## config.mk

```make
export PLATFORM = ihp-sg13g2
export DESIGN_NAME = mem_port_arbiter
export DESIGN_NICKNAME = d
export VERILOG_FILES = /design/src/rtl/mem_port_arbiter.sv
export SDC_FILE = /design/constraint.sdc
export NUM_CORES = 1
export LEC_CHECK = 0
export ABC_AREA = 1
export ABC_CLOCK_PERIOD_IN_PS = 2300
export BUFFER_PORTS_ARGS = -buffer_cell sg13g2_buf_2
export CORE_ASPECT_RATIO = 0.75
export CORE_MARGIN = 24
export CORE_UTILIZATION = 50
export DETAILED_ROUTE_END_ITERATION = 8
export PLACE_DENSITY = 0.83
export SYNTH_ARGS = -nofsm -noshare
export SYNTH_HDL_FRONTEND = slang
export SYNTH_SLANG_ARGS = --single-unit
```

## constraint.sdc

```tcl
create_clock -name clk -period 2.3 [get_ports clk]
set_input_delay 0.115 -clock clk [delete_from_list [all_inputs] [get_ports clk]]
set_output_delay 0.115 -clock clk [all_outputs]
set_load 0.02 [all_outputs]
```

## src/rtl/mem_port_arbiter.sv

```systemverilog
// mem_port_arbiter
// Shares one single-port synchronous memory between the instruction-fetch
// requester (I) and the data load/store requester (D) of the pipelined core.
// One transaction runs at a time: IDLE -> ISSUE -> (WAIT) -> RESP -> IDLE.
// D normally wins a conflict; a saturating starvation counter forces an I
// grant after STARVE_MAX consecutive D grants that found I waiting.
// All memory-side and response outputs are registered; the stall outputs
// are the only combinational outputs.

module mem_port_arbiter #(
    parameter int ADDR_W     = 32,
    parameter int DATA_W     = 32,
    parameter int LAT        = 2,
    parameter int STARVE_MAX = 4
) (
    input  logic              clk,
    input  logic              rst,        // asynchronous, active-low

    // fetch requester
    input  logic              i_req,
    input  logic [ADDR_W-1:0] i_addr,
    output logic [DATA_W-1:0] i_rdata,
    output logic              i_ready,

    // data requester
    input  logic              d_req,
    input  logic              d_we,
    input  logic [ADDR_W-1:0] d_addr,
    input  logic [DATA_W-1:0] d_wdata,
    output logic [DATA_W-1:0] d_rdata,
    output logic              d_ready,

    // memory side
    output logic              mem_en,
    output logic              mem_we,
    output logic [ADDR_W-1:0] mem_addr,
    output logic [DATA_W-1:0] mem_wdata,
    input  logic [DATA_W-1:0] mem_rdata,

    // pipeline hold requests
    output logic              stall_if,
    output logic              stall_mem
);

    // Counter widths: the starvation counter must hold STARVE_MAX, the wait
    // counter must hold LAT-1 (at least one bit even when LAT is 1).
    localparam int SC_W = (STARVE_MAX < 1) ? 1 : $clog2(STARVE_MAX + 1);
    localparam int WC_W = (LAT > 1) ? $clog2(LAT) : 1;

    localparam logic [SC_W-1:0] STARVE_LIMIT = SC_W'(STARVE_MAX);
    localparam logic [WC_W-1:0] WAIT_LOAD    = WC_W'(LAT - 1);

    localparam logic OWNER_I = 1'b0;
    localparam logic OWNER_D = 1'b1;

    typedef enum logic [1:0] {
        S_IDLE  = 2'd0,
        S_ISSUE = 2'd1,
        S_WAIT  = 2'd2,
        S_RESP  = 2'd3
    } state_e;

    // ------------------------------------------------------------------
    // State and latched request
    // ------------------------------------------------------------------
    state_e              state_q,  state_d;
    logic                owner_q,  owner_d;
    logic                we_q,     we_d;
    logic [ADDR_W-1:0]   addr_q,   addr_d;
    logic [DATA_W-1:0]   wdata_q,  wdata_d;
    logic [SC_W-1:0]     starve_q, starve_d;
    logic [WC_W-1:0]     wait_q,   wait_d;

    // Registered outputs
    logic                mem_en_q,    mem_en_d;
    logic                mem_we_q,    mem_we_d;
    logic [ADDR_W-1:0]   mem_addr_q,  mem_addr_d;
    logic [DATA_W-1:0]   mem_wdata_q, mem_wdata_d;
    logic [DATA_W-1:0]   i_rdata_q,   i_rdata_d;
    logic [DATA_W-1:0]   d_rdata_q,   d_rdata_d;
    logic                i_ready_q,   i_ready_d;
    logic                d_ready_q,   d_ready_d;

    // Arbitration decisions taken in IDLE this cycle
    logic                grant_i_s;
    logic                grant_d_s;

    // Next-state, arbitration, starvation tracking and output precomputation
    always_comb begin
        state_d     = state_q;
        owner_d     = owner_q;
        we_d        = we_q;
        addr_d      = addr_q;
        wdata_d     = wdata_q;
        starve_d    = starve_q;
        wait_d      = wait_q;
        i_rdata_d   = i_rdata_q;
        d_rdata_d   = d_rdata_q;
        grant_i_s   = 1'b0;
        grant_d_s   = 1'b0;

        case (state_q)
            S_IDLE: begin
                // I wins when alone, or when D has been favoured too often.
                if (i_req && (!d_req || (starve_q == STARVE_LIMIT))) begin
                    grant_i_s = 1'b1;
                    owner_d   = OWNER_I;
                    we_d      = 1'b0;
                    addr_d    = i_addr;
                    state_d   = S_ISSUE;
                end else if (d_req) begin
                    grant_d_s = 1'b1;
                    owner_d   = OWNER_D;
                    we_d      = d_we;
                    addr_d    = d_addr;
                    wdata_d   = d_wdata;
                    state_d   = S_ISSUE;
                end else begin
                    state_d   = S_IDLE;
                end
            end

            S_ISSUE: begin
                // Stores complete without a read return; loads wait LAT cycles.
                if (we_q) begin
                    state_d = S_RESP;
                end else begin
                    wait_d  = WAIT_LOAD;
                    state_d = S_WAIT;
                end
            end

            S_WAIT: begin
                // The last WAIT cycle is the one in which mem_rdata is valid.
                if (wait_q == {WC_W{1'b0}}) begin
                    if (owner_q == OWNER_D) begin
                        d_rdata_d = mem_rdata;
                    end else begin
                        i_rdata_d = mem_rdata;
                    end
                    state_d = S_RESP;
                end else begin
                    wait_d = wait_q - WC_W'(1);
                end
            end

            S_RESP: begin
                state_d = S_IDLE;
            end

            default: begin
                state_d = S_IDLE;
            end
        endcase

        // Count D grants that left a fetch waiting; any fetch grant or an
        // absent fetch request clears the history.
        if (grant_i_s) begin
            starve_d = {SC_W{1'b0}};
        end else if (!i_req) begin
            starve_d = {SC_W{1'b0}};
        end else if (grant_d_s && (starve_q != STARVE_LIMIT)) begin
            starve_d = starve_q + SC_W'(1);
        end else begin
            starve_d = starve_q;
        end

        // Memory strobe is a one-cycle pulse aligned with ISSUE; address and
        // write data are refreshed only when a new access is issued.
        mem_en_d = (state_d == S_ISSUE);
        mem_we_d = (state_d == S_ISSUE) && (owner_d == OWNER_D) && we_d;
        if (state_d == S_ISSUE) begin
            mem_addr_d  = addr_d;
            mem_wdata_d = wdata_d;
        end else begin
            mem_addr_d  = mem_addr_q;
            mem_wdata_d = mem_wdata_q;
        end

        // Ready pulse to the owner for the single RESP cycle.
        i_ready_d = (state_d == S_RESP) && (owner_q == OWNER_I);
        d_ready_d = (state_d == S_RESP) && (owner_q == OWNER_D);
    end

    // State, latched request and registered outputs; reset discards any access in flight
    always_ff @(posedge clk or negedge rst) begin
        if (!rst) begin
            state_q     <= S_IDLE;
            owner_q     <= OWNER_I;
            we_q        <= 1'b0;
            addr_q      <= {ADDR_W{1'b0}};
            wdata_q     <= {DATA_W{1'b0}};
            starve_q    <= {SC_W{1'b0}};
            wait_q      <= {WC_W{1'b0}};
            mem_en_q    <= 1'b0;
            mem_we_q    <= 1'b0;
            mem_addr_q  <= {ADDR_W{1'b0}};
            mem_wdata_q <= {DATA_W{1'b0}};
            i_rdata_q   <= {DATA_W{1'b0}};
            d_rdata_q   <= {DATA_W{1'b0}};
            i_ready_q   <= 1'b0;
            d_ready_q   <= 1'b0;
        end else begin
            state_q     <= state_d;
            owner_q     <= owner_d;
            we_q        <= we_d;
            addr_q      <= addr_d;
            wdata_q     <= wdata_d;
            starve_q    <= starve_d;
            wait_q      <= wait_d;
            mem_en_q    <= mem_en_d;
            mem_we_q    <= mem_we_d;
            mem_addr_q  <= mem_addr_d;
            mem_wdata_q <= mem_wdata_d;
            i_rdata_q   <= i_rdata_d;
            d_rdata_q   <= d_rdata_d;
            i_ready_q   <= i_ready_d;
            d_ready_q   <= d_ready_d;
        end
    end

    assign mem_en    = mem_en_q;
    assign mem_we    = mem_we_q;
    assign mem_addr  = mem_addr_q;
    assign mem_wdata = mem_wdata_q;
    assign i_rdata   = i_rdata_q;
    assign d_rdata   = d_rdata_q;
    assign i_ready   = i_ready_q;
    assign d_ready   = d_ready_q;

    // A requester is held until the cycle its ready pulse appears.
    assign stall_if  = i_req & ~i_ready_q;
    assign stall_mem = d_req & ~d_ready_q;

endmodule

```

==> results.json, run 1 <==
{
  "rows": 37,
  "status": "finished with violations",
  "fin_nets": 1409,
  "die_height_um": 191.8,
  "cts_buffer_depth": 3,
  "antenna_left": 0,
  "insertedDiodeCount": 0,
  "cts_buffers": 49,
  "tns_ns": 0,
  "synth-seq-cells": 183,
  "power_mw": 13.97,
  "hpwl_um": 25950,
  "fin_crit_sh_pct": 92.05,
  "netSwitchingFraction_pct": 27.57,
  "grt_pass1_wl_um": 57120,
  "utilization_pct": 74.98,
  "start_kind": "input pin",
  "fin_skew_ns": 0.006366,
  "antenna_found_initial": 0,
  "p_switching_mw": 3.851,
  "path_clk_slew_ns": 0.03,
  "use_metal3_pct": 15.10,
  "drc_errors": 0,
  "crit_required_ns": 2.54,
  "taps": 0,
  "h-tree-depth": 5,
  "cp.arrival_ns": 2.36,
  "grt_max_degree": 17,
  "io_pins": 267,
  "p_int_mw": 10.12,
  "grt_use_metal4_pct": 0.5740,
  "vias_per_cell": 5.800,
  "p_leak_nw": 621.3,
  "die_area_um2": 45960,
  "clkLatencyLatePin_ns": 0.37,
  "max-cap-violations": 0,
  "hp-class": "input pin to flip-flop",
  "whs_ns": 0.02459,
  "final_hold_viol_count": 0,
  "routabilityCongestion": 0.5976,
  "synthCells": 778,
  "powerDensity_nw_per_um2": 695.4,
  "core_area_um2": 26790,
  "numClockSinks": 183,
  "root_buffer": "buf_8",
  "area_growth_pct": 45.77,
  "vias": 7442,
  "cts_tree": "built",
  "rsz0062_at_grt": "no",
  "ys.flop_type": "dfrbpq_1",
  "overflow": 0,
  "busiest_layer": "Metal2",
  "die_w_um": 239.7,
  "ys_warn_count": 1,
  "ir_drop_v": 0.03272,
  "syn_area_um2": 13780,
  "p_seq_share_pct": 48.8,
  "worst-slew-pin-transition_ns": 0.3043,
  "start_util_pct": 51.44,
  "wl_per_cell_um": 30.38,
  "violations": "fanout limit",
  "port_buffers": 266,
  "synth.net_count": 911,
  "comb_power_share_pct": 29.2,
  "fmax_mhz": 472.3,
  "critPathKind": "input pin to flip-flop",
  "drv_fanout": 1,
  "drt-initial-drc-count": 627,
  "drive_gt1_share_pct": 25.25,
  "avgSynthCellArea_um2": 17.71,
  "fin_crit_ns": 2.117,
  "final-setup-viol-count": 0,
  "drt_pass1_iterations": 5,
  "path_max_fanout": 8,
  "yosysSeqAreaShare_pct": 65.07,
  "clockPowerShare_pct": 22.0,
  "cts_resized": 0,
  "grt_util_metal2_pct": 30.25,
  "grt_usage_pct": 11.01,
  "synthDistinctLibCells": 22,
  "grt_pass1_vias": 7450,
  "endpoint_kind": "flip-flop",
  "routed_wl_um": 38980,
  "slew_viol_final": 0,
  "max_slew_margin_pct": 87.86
}
[critical path: stages]
cell and delay, ns:
dlygate4sd3_1 0.37, buf_2 0.10, inv_1 0.05, nor3_2 0.25, nand2_2 0.21, inv_1 0.24
buf_1 0.26, buf_1 0.22, nand2_1 0.08, nand3_1 0.06, dlygate4sd3_1 0.40
[worst paths after layout]
check / slack (ns) / depth (start not counted) / to / start
max: 0.18 / 11 / mem_addr[17] / d_req
min: 0.02 / 3 / addr_q[30] / d_addr[30]
max reg2reg: 0.20 / 8 / mem_addr[17] / state_q[0]
min reg2reg: 0.26 / 1 / i_ready / owner_q
max in group asynchronous: 1.12 / 5 / mem_wdata[13] / rst
min in group asynchronous: 0.37 / 2 / wdata_q[22] / rst
[power groups by stage]
stage | logic (mW) | clock network, mW | registers [mW]
floorplan | 1.54 | 0 | 7.29
finish | 4.08 | 3.08 | 6.81
detailed placement | 3.55 | 0 | 6.80
global placement | 3.45 | 0 | 6.77
global route | 4.44 | 3.24 | 6.91
CTS | 3.95 | 3.09 | 6.79
[cell usage after synthesis (2+ instances only)]
master,number,area [um2]
o21ai_1,98,889.1
nand3_1,48,435.5
a22oi_1,8,86.79
buf_2,28,254.0
dfrbpq_1,183,8965
nand2_1,170,1234
buf_4,11,159.7
buf_1,3,21.77
nand2b_1,65,589.7
inv_1,105,571.5
nor3_2,2,32.66
a21oi_1,36,326.6
nor2_1,11,79.83
buf_8,2,47.17
[state kept, by name, indices dropped and copies added, names as in the netlist, 2 cells and up]
signal     count
addr_q        11
d_rdata       32
i_rdata       32
mem_addr      32
mem_wdata     32
starve_q       3
state_q        2
wdata_q       32
[layer usage]
| metal | wire length, um | part of all wire (%) |
|---|---|---|
| Metal2 | 22250 | 57 |
| Metal3 | 14910 | 38 |
| Metal4 | 1819 | 4.7 |
| Metal5 | 0 | 0 |
[area by class of cell]
| class | count | area [um2] |
|---|---|---|
| clock buffers | 49 | 1504 |
| inverters | 106 | 578.8 |
| repair buffers | 491 | 5236 |
| flip-flops and latches | 183 | 8965 |
| fillers | 1036 | 6701 |
| clock inverters | 9 | 48.99 |
| multi-input cells | 445 | 3752 |
[metrics by stage]
step	instances	setup WS (ns)	cell area (um2)
floorplan	778	1.379	13780
CTS	1279	0.2721	20040
global route	1283	0.05248	20090
global placement	1093	0.7195	16400
finish	1283	0.1828	20090
detailed placement	1093	0.6082	16400
[placed cells by master (no fill, tap or decap)]
master         synthesis  routed
a21o_1                 1       1
a21oi_1               36      36
a22oi_1                8       8
and2_1                 1       1
and3_1                 1       1
buf_1                  3      91
buf_16                 0      16
buf_2                 28     269
buf_4                 11       2
buf_8                  2      33
dfrbpq_1             183     183
dlygate4sd3_1          0     129
inv_1                105     114
inv_2                  1       1
nand2_1              170     170
nand2_2                1       1
nand2b_1              65      65
nand3_1               48      48
nor2_1                11      11
nor2b_1                1       1
nor3_1                 1       1
nor3_2                 2       2
o21ai_1               98      98
xnor2_1                1       1
[cell families (layout without fill, tap and decap cells)]
group | Yosys count | count (layout) | share of synthesized area [%]
AO/OA/AOI/OAI | 143 | 143 | 9.545
flip-flops | 183 | 183 | 65.07
AND/OR/NAND/NOR | 301 | 301 | 17.58
XOR/XNOR | 1 | 1 | 0.1053
buffers and inverters | 150 | 655 | 7.704
[repair_timing]
item | 4_1_cts | 5_1_grt
setup buffers | 0 | 3
hold buffers | 128 | 1
setup endpoints to repair | 0 | 1
endpoints found under the hold margin | 154 | 1
(Power assumes the default switching activity.)
==> run 2, diff against run 1 <==
--- a/config.mk
+++ b/config.mk
@@ -6,13 +6,13 @@
 export NUM_CORES = 1
 export LEC_CHECK = 0
 export ABC_AREA = 1
-export ABC_CLOCK_PERIOD_IN_PS = 2300
+export ABC_CLOCK_PERIOD_IN_PS = 2550
 export BUFFER_PORTS_ARGS = -buffer_cell sg13g2_buf_2
 export CORE_ASPECT_RATIO = 0.75
 export CORE_MARGIN = 24
-export CORE_UTILIZATION = 50
+export CORE_UTILIZATION = 35
 export DETAILED_ROUTE_END_ITERATION = 8
-export PLACE_DENSITY = 0.83
+export PLACE_DENSITY = 0.61
 export SYNTH_ARGS = -nofsm -noshare
 export SYNTH_HDL_FRONTEND = slang
 export SYNTH_SLANG_ARGS = --single-unit
==> constraint.sdc (replaced) <==
create_clock -name clk -period 2.55 [get_ports clk]
set_input_delay 0.1275 -clock clk [delete_from_list [all_inputs] [get_ports clk]]
set_output_delay 0.1275 -clock clk [all_outputs]
set_load 0.02 [all_outputs]
==> results.json, run 2 (same netlist as run 1, synthesis figures left out) <==
{
  "drc_errors": 0,
  "drv_fanout": 1,
  "whs_ns": 0.02438,
  "insertedDiodeCount": 0,
  "drt-metal2-wl_um": 20010,
  "overflow": 0,
  "slew_viol_final": 0,
  "ir_drop_v": 0.008017,
  "grt_pass1_vias": 7441,
  "vias_per_cell": 5.369,
  "die_w_um": 277.1,
  "final.setup.worst_slack_ns": 0.6271,
  "utilization_pct": 52.63,
  "numClockSinks": 183,
  "final-setup-viol-count": 0,
  "startpoint": "i_req",
  "die_height_um": 219.8,
  "p_leak_nw": 1302,
  "port_buffers": 266,
  "io_pins": 267,
  "fin_crit_ns": 1.923,
  "hpwl_um": 27390,
  "fin_nets": 1402,
  "start_util_pct": 36.18,
  "tns_ns": 0,
  "path_clk_slew_ns": 0.03,
  "grt_pass1_wl_um": 54370,
  "drt-initial-drc-count": 317,
  "fmax_mhz": 520.0,
  "die_area_um2": 60920,
  "start_kind": "input pin",
  "root_buffer": "buf_8",
  "drive_gt1_share_pct": 25.31,
  "fin_area_um2": 20040,
  "endpoint_kind": "flip-flop",
  "routabilityCongestion": 0.5874,
  "post_dp_cell_area_um2": 16350,
  "final_hold_viol_count": 0,
  "taps": 0,
  "dp_cells": 1087,
  "powerDensity_nw_per_um2": 621.7,
  "violations": "fanout limit",
  "r2r-start": "starve_q[1]",
  "route.metal4.wl_um": 648,
  "fin_skew_ns": 0.004676,
  "power_mw": 12.46,
  "cts_buffer_depth": 3,
  "clkLatencyLatePin_ns": 0.37,
  "cp.arrival_ns": 2.17,
  "cts_buffers": 49,
  "cts_tree": "built",
  "wl_per_cell_um": 28.44,
  "vias": 6851,
  "area_growth_pct": 45.44,
  "stdcell_count": 1276,
  "rows": 44,
  "fin_crit_sh_pct": 75.41,
  "status": "finished with violations",
  "hp-class": "input pin to asynchronous set/reset pin",
  "h-tree-depth": 5,
  "cts_resized": 0,
  "antenna_found_initial": 0,
  "worst-slew-pin-transition_ns": 0.3091,
  "critPathKind": "input pin to flip-flop",
  "final_common_cell": "buf_2",
  "routed_wl_um": 36290,
  "max_slew_margin_pct": 87.67,
  "grt_usage_pct": 7.766,
  "final_cell_mix": "270 x buf_2, 183 x dfrbpq_1, 170 x nand2_1",
  "path_max_fanout": 7,
  "grt_max_degree": 17,
  "antenna_left": 0,
  "drt_pass1_iterations": 4,
  "crit_required_ns": 2.80,
  "post-place-ws_ns": 0.8677,
  "max-cap-violations": 0,
  "wl_metal3_um": 15630,
  "regToRegSetupSlack_ns": 0.63,
  "rsz0062_at_grt": "no",
  "core_area_um2": 38080
}
==> run 2: cell types whose count changed in the layout (fill, tap and decap cells not counted) <==
cell and delta:
buf_1 -8, buf_4 -2, buf_2 +1, dlygate4sd3_1 +2
==> run 2: worst max-delay path, cell delays in order <==
cell and delay [ns]:
dlygate4sd3_1 0.37, buf_2 0.10, inv_1 0.07, nor3_2 0.21
nor2_1 0.14, buf_1 0.17, buf_1 0.16, buf_1 0.16
buf_1 0.15, nand2_1 0.06, nand3_1 0.07, dlygate4sd3_1 0.38
==> run 2: final timing paths <==
kind	endpoint	cells past startpoint
worst min register to register	i_ready	1
min in group clk	mem_addr[30]	5
worst min-delay path	mem_addr[12]	1
worst max register to register	mem_addr[6]	8
worst max-delay path	mem_addr[21]	12
max in group asynchronous	d_rdata[16]	4
==> run 2: report_power, final <==
part	internal (mW)	switching, mW
Combinational	1.55	2.02
Sequential	5.72	0.386
Clock	1.87	0.912
==> run 2: final cells by class <==
type,count,area (um2)
clock buffer,49,1504
clock inverter,9,48.99
fill,2087,18040
inverter,106,578.8
multi-input combinational,445,3752
sequential,183,8965
timing repair buffer,484,5191
==> run 2: repair_timing <==
| item | CTS | global route |
|---|---|---|
| setup buffers | 0 | 0 |
| endpoints found under the hold margin | 142 | 0 |
| hold buffers | 131 | 0 |
==> run 2: routing by layer <==
layer / vias up / share of wire [%] / GRT usage (%)
Metal1: 3587 / - / -
Metal2: 3152 / 55 / 19.30
Metal3: 112 / 43 / 12.36
Metal4: 0 / 1.8 / 0.1488
Metal5: - / 0 / 0
==> run 3, diff against run 2 <==
--- a/config.mk
+++ b/config.mk
@@ -6,7 +6,7 @@
 export NUM_CORES = 1
 export LEC_CHECK = 0
 export ABC_AREA = 1
-export ABC_CLOCK_PERIOD_IN_PS = 2550
+export ABC_CLOCK_PERIOD_IN_PS = 1850
 export BUFFER_PORTS_ARGS = -buffer_cell sg13g2_buf_2
 export CORE_ASPECT_RATIO = 0.75
 export CORE_MARGIN = 24
==> constraint.sdc (replaced) <==
create_clock -name clk -period 1.85 [get_ports clk]
set_input_delay 0.0925 -clock clk [delete_from_list [all_inputs] [get_ports clk]]
set_output_delay 0.0925 -clock clk [all_outputs]
set_load 0.02 [all_outputs]
==> results.json, run 3 (same netlist as run 1, synthesis figures left out) <==
{
  "status": "finished with violations",
  "violations": "fanout limit",
  "crit_required_ns": 2.09,
  "p_int_mw": 12.64,
  "cp.arrival_ns": 1.90,
  "critPathSlowestCell": "dlygate4sd3_1",
  "p_seq_share_pct": 48.9,
  "fin_skew_ns": 0.004720,
  "vias": 6890,
  "wl_per_cell_um": 28.10,
  "grt_pass1_vias": 7422,
  "start_util_pct": 36.18,
  "vias_per_cell": 5.300,
  "die_area_um2": 60920,
  "rsz0062_at_grt": "no",
  "worst-slew-pin-transition_ns": 0.2468,
  "fin_nets": 1426,
  "dr.max_layer_used": "Metal5",
  "cts_buffer_depth": 3,
  "final.setup.worst_slack_ns": 0.1911,
  "h-tree-depth": 5,
  "slew_viol_final": 0,
  "routed_wl_um": 36530,
  "drv_fanout": 1,
  "drt-metal2-wl_um": 19770,
  "p_leak_nw": 1281,
  "critPathKind": "flip-flop to flip-flop",
  "final-setup-viol-count": 0,
  "area_growth_pct": 47.14,
  "port_buffers": 266,
  "post-place-ws_ns": 0.2834,
  "startpoint": "starve_q[1]",
  "drc_errors": 0,
  "antenna_left": 0,
  "tns_ns": 0,
  "wl_metal3_um": 16130,
  "drt_pass1_iterations": 4,
  "cp_slowest_stage_delay_ns": 0.42,
  "cts_tree": "built",
  "path_common_cell": "nand2_1",
  "path_max_fanout": 8,
  "powerDensity_nw_per_um2": 850.2,
  "comb_power_share_pct": 28.8,
  "taps": 0,
  "fin_area_um2": 20270,
  "fmax_mhz": 602.8,
  "drive_gt1_share_pct": 25.62,
  "routabilityCongestion": 0.5971,
  "max_slew_margin_pct": 90.16,
  "die_height_um": 219.8,
  "hpwl_um": 27680,
  "final_cell_mix": "273 x buf_2, 183 x dfrbpq_1, 170 x nand2_1",
  "numClockSinks": 183,
  "final_hold_viol_count": 0,
  "fin_crit_sh_pct": 89.67,
  "insertedDiodeCount": 0,
  "die_w_um": 277.1,
  "start_kind": "flip-flop",
  "netSwitchingFraction_pct": 26.67,
  "root_buffer": "buf_8",
  "fill_cells": 2111,
  "rows": 44,
  "core_area_um2": 38080,
  "cts_buffers": 49,
  "io_pins": 267,
  "max-cap-violations": 0,
  "r2r-start": "starve_q[1]",
  "clkLatencyLatePin_ns": 0.37,
  "overflow": 0,
  "hp-class": "input pin to asynchronous set/reset pin",
  "worstPathCellList": "nor2_1 > nand2_1 > nand2_1 > and2_1 > buf_1 > a22oi_1 > dlygate4sd3_1 > nand2_1",
  "ir_drop_v": 0.01638,
  "fin_crit_ns": 1.659,
  "p_switching_mw": 4.597,
  "clockPowerShare_pct": 22.3,
  "route.metal4.wl_um": 615,
  "drt-initial-drc-count": 269,
  "endpoint_kind": "flip-flop",
  "grt_pass1_wl_um": 54370,
  "path_clk_slew_ns": 0.03,
  "post_dp_cell_area_um2": 16520,
  "antenna_found_initial": 0,
  "final_common_cell": "buf_2",
  "grt_max_degree": 17,
  "grt_usage_pct": 7.808
}
run 3: power groups by stage:
stage | registers [mW] | clock network [mW] | logic, mW
floorplan | 9.07 | 0 | 1.92
global placement | 8.46 | 0 | 4.43
detailed placement | 8.47 | 0 | 4.48
CTS | 8.44 | 3.91 | 4.99
global route | 8.56 | 4.08 | 5.50
finish | 8.43 | 3.85 | 4.96
run 3: what timing repair did:
| item | in CTS | in global routing |
|---|---|---|
| setup endpoints to repair | 0 | 17 |
| setup buffers | 0 | 7 |
| gates resized for setup | 0 | 1 |
| hold buffers | 131 | 0 |
| hold endpoints to repair | 165 | 0 |
run 3: cell type report:
| class | count | area, um2 | area share, % |
|---|---|---|---|
| inverter | 106 | 580.6 | 2.864 |
| clock buffer | 49 | 1504 | 7.419 |
| clock inverter | 9 | 48.99 | 0.2416 |
| sequential | 183 | 8965 | 44.22 |
| multi-input combinational | 445 | 3752 | 18.51 |
| timing repair buffer | 508 | 5423 | 26.75 |
run 3: layer usage:
layer / up-vias / GRT usage, %
Metal1: 3631 / -
Metal3: 107 / 12.76
Metal4: 2 / 0
Metal5: - / 0
Metal2: 3150 / 19.13
run 3: worst paths after layout:
path | to | slack [ns] | cells after the start
worst max-delay path | mem_addr[20] | 0.19 | 8
worst min-delay path | mem_wdata[2] | 0.02 | 1
worst max register to register | mem_addr[20] | 0.19 | 8
worst min register to register | i_ready | 0.28 | 1
max in group asynchronous | starve_q[1] | 1.22 | 4
min in group clk | mem_addr[30] | 0.04 | 5
run 3: critical path, delay by kind of cell, from the launching register on:
kind / cells / cell delay (ns)
simple gates: 5 / 0.62
flops: 1 / 0.20
buf+inv: 2 / 0.64
compound gates: 1 / 0.08
run 3: per-stage QoR:
stage	util (%)	instances	power [mW]	hold slack [ns]
2_1_floorplan	-	778	10.99	0.1895
3_3_place_gp	43.38	1104	12.89	0.2752
3_5_place_dp	43.38	1104	12.95	0.2762
4_1_cts	53.08	1293	17.34	0.006266
5_1_grt	53.24	1300	18.14	0.01234
6_report	53.24	1300	17.24	0.01618
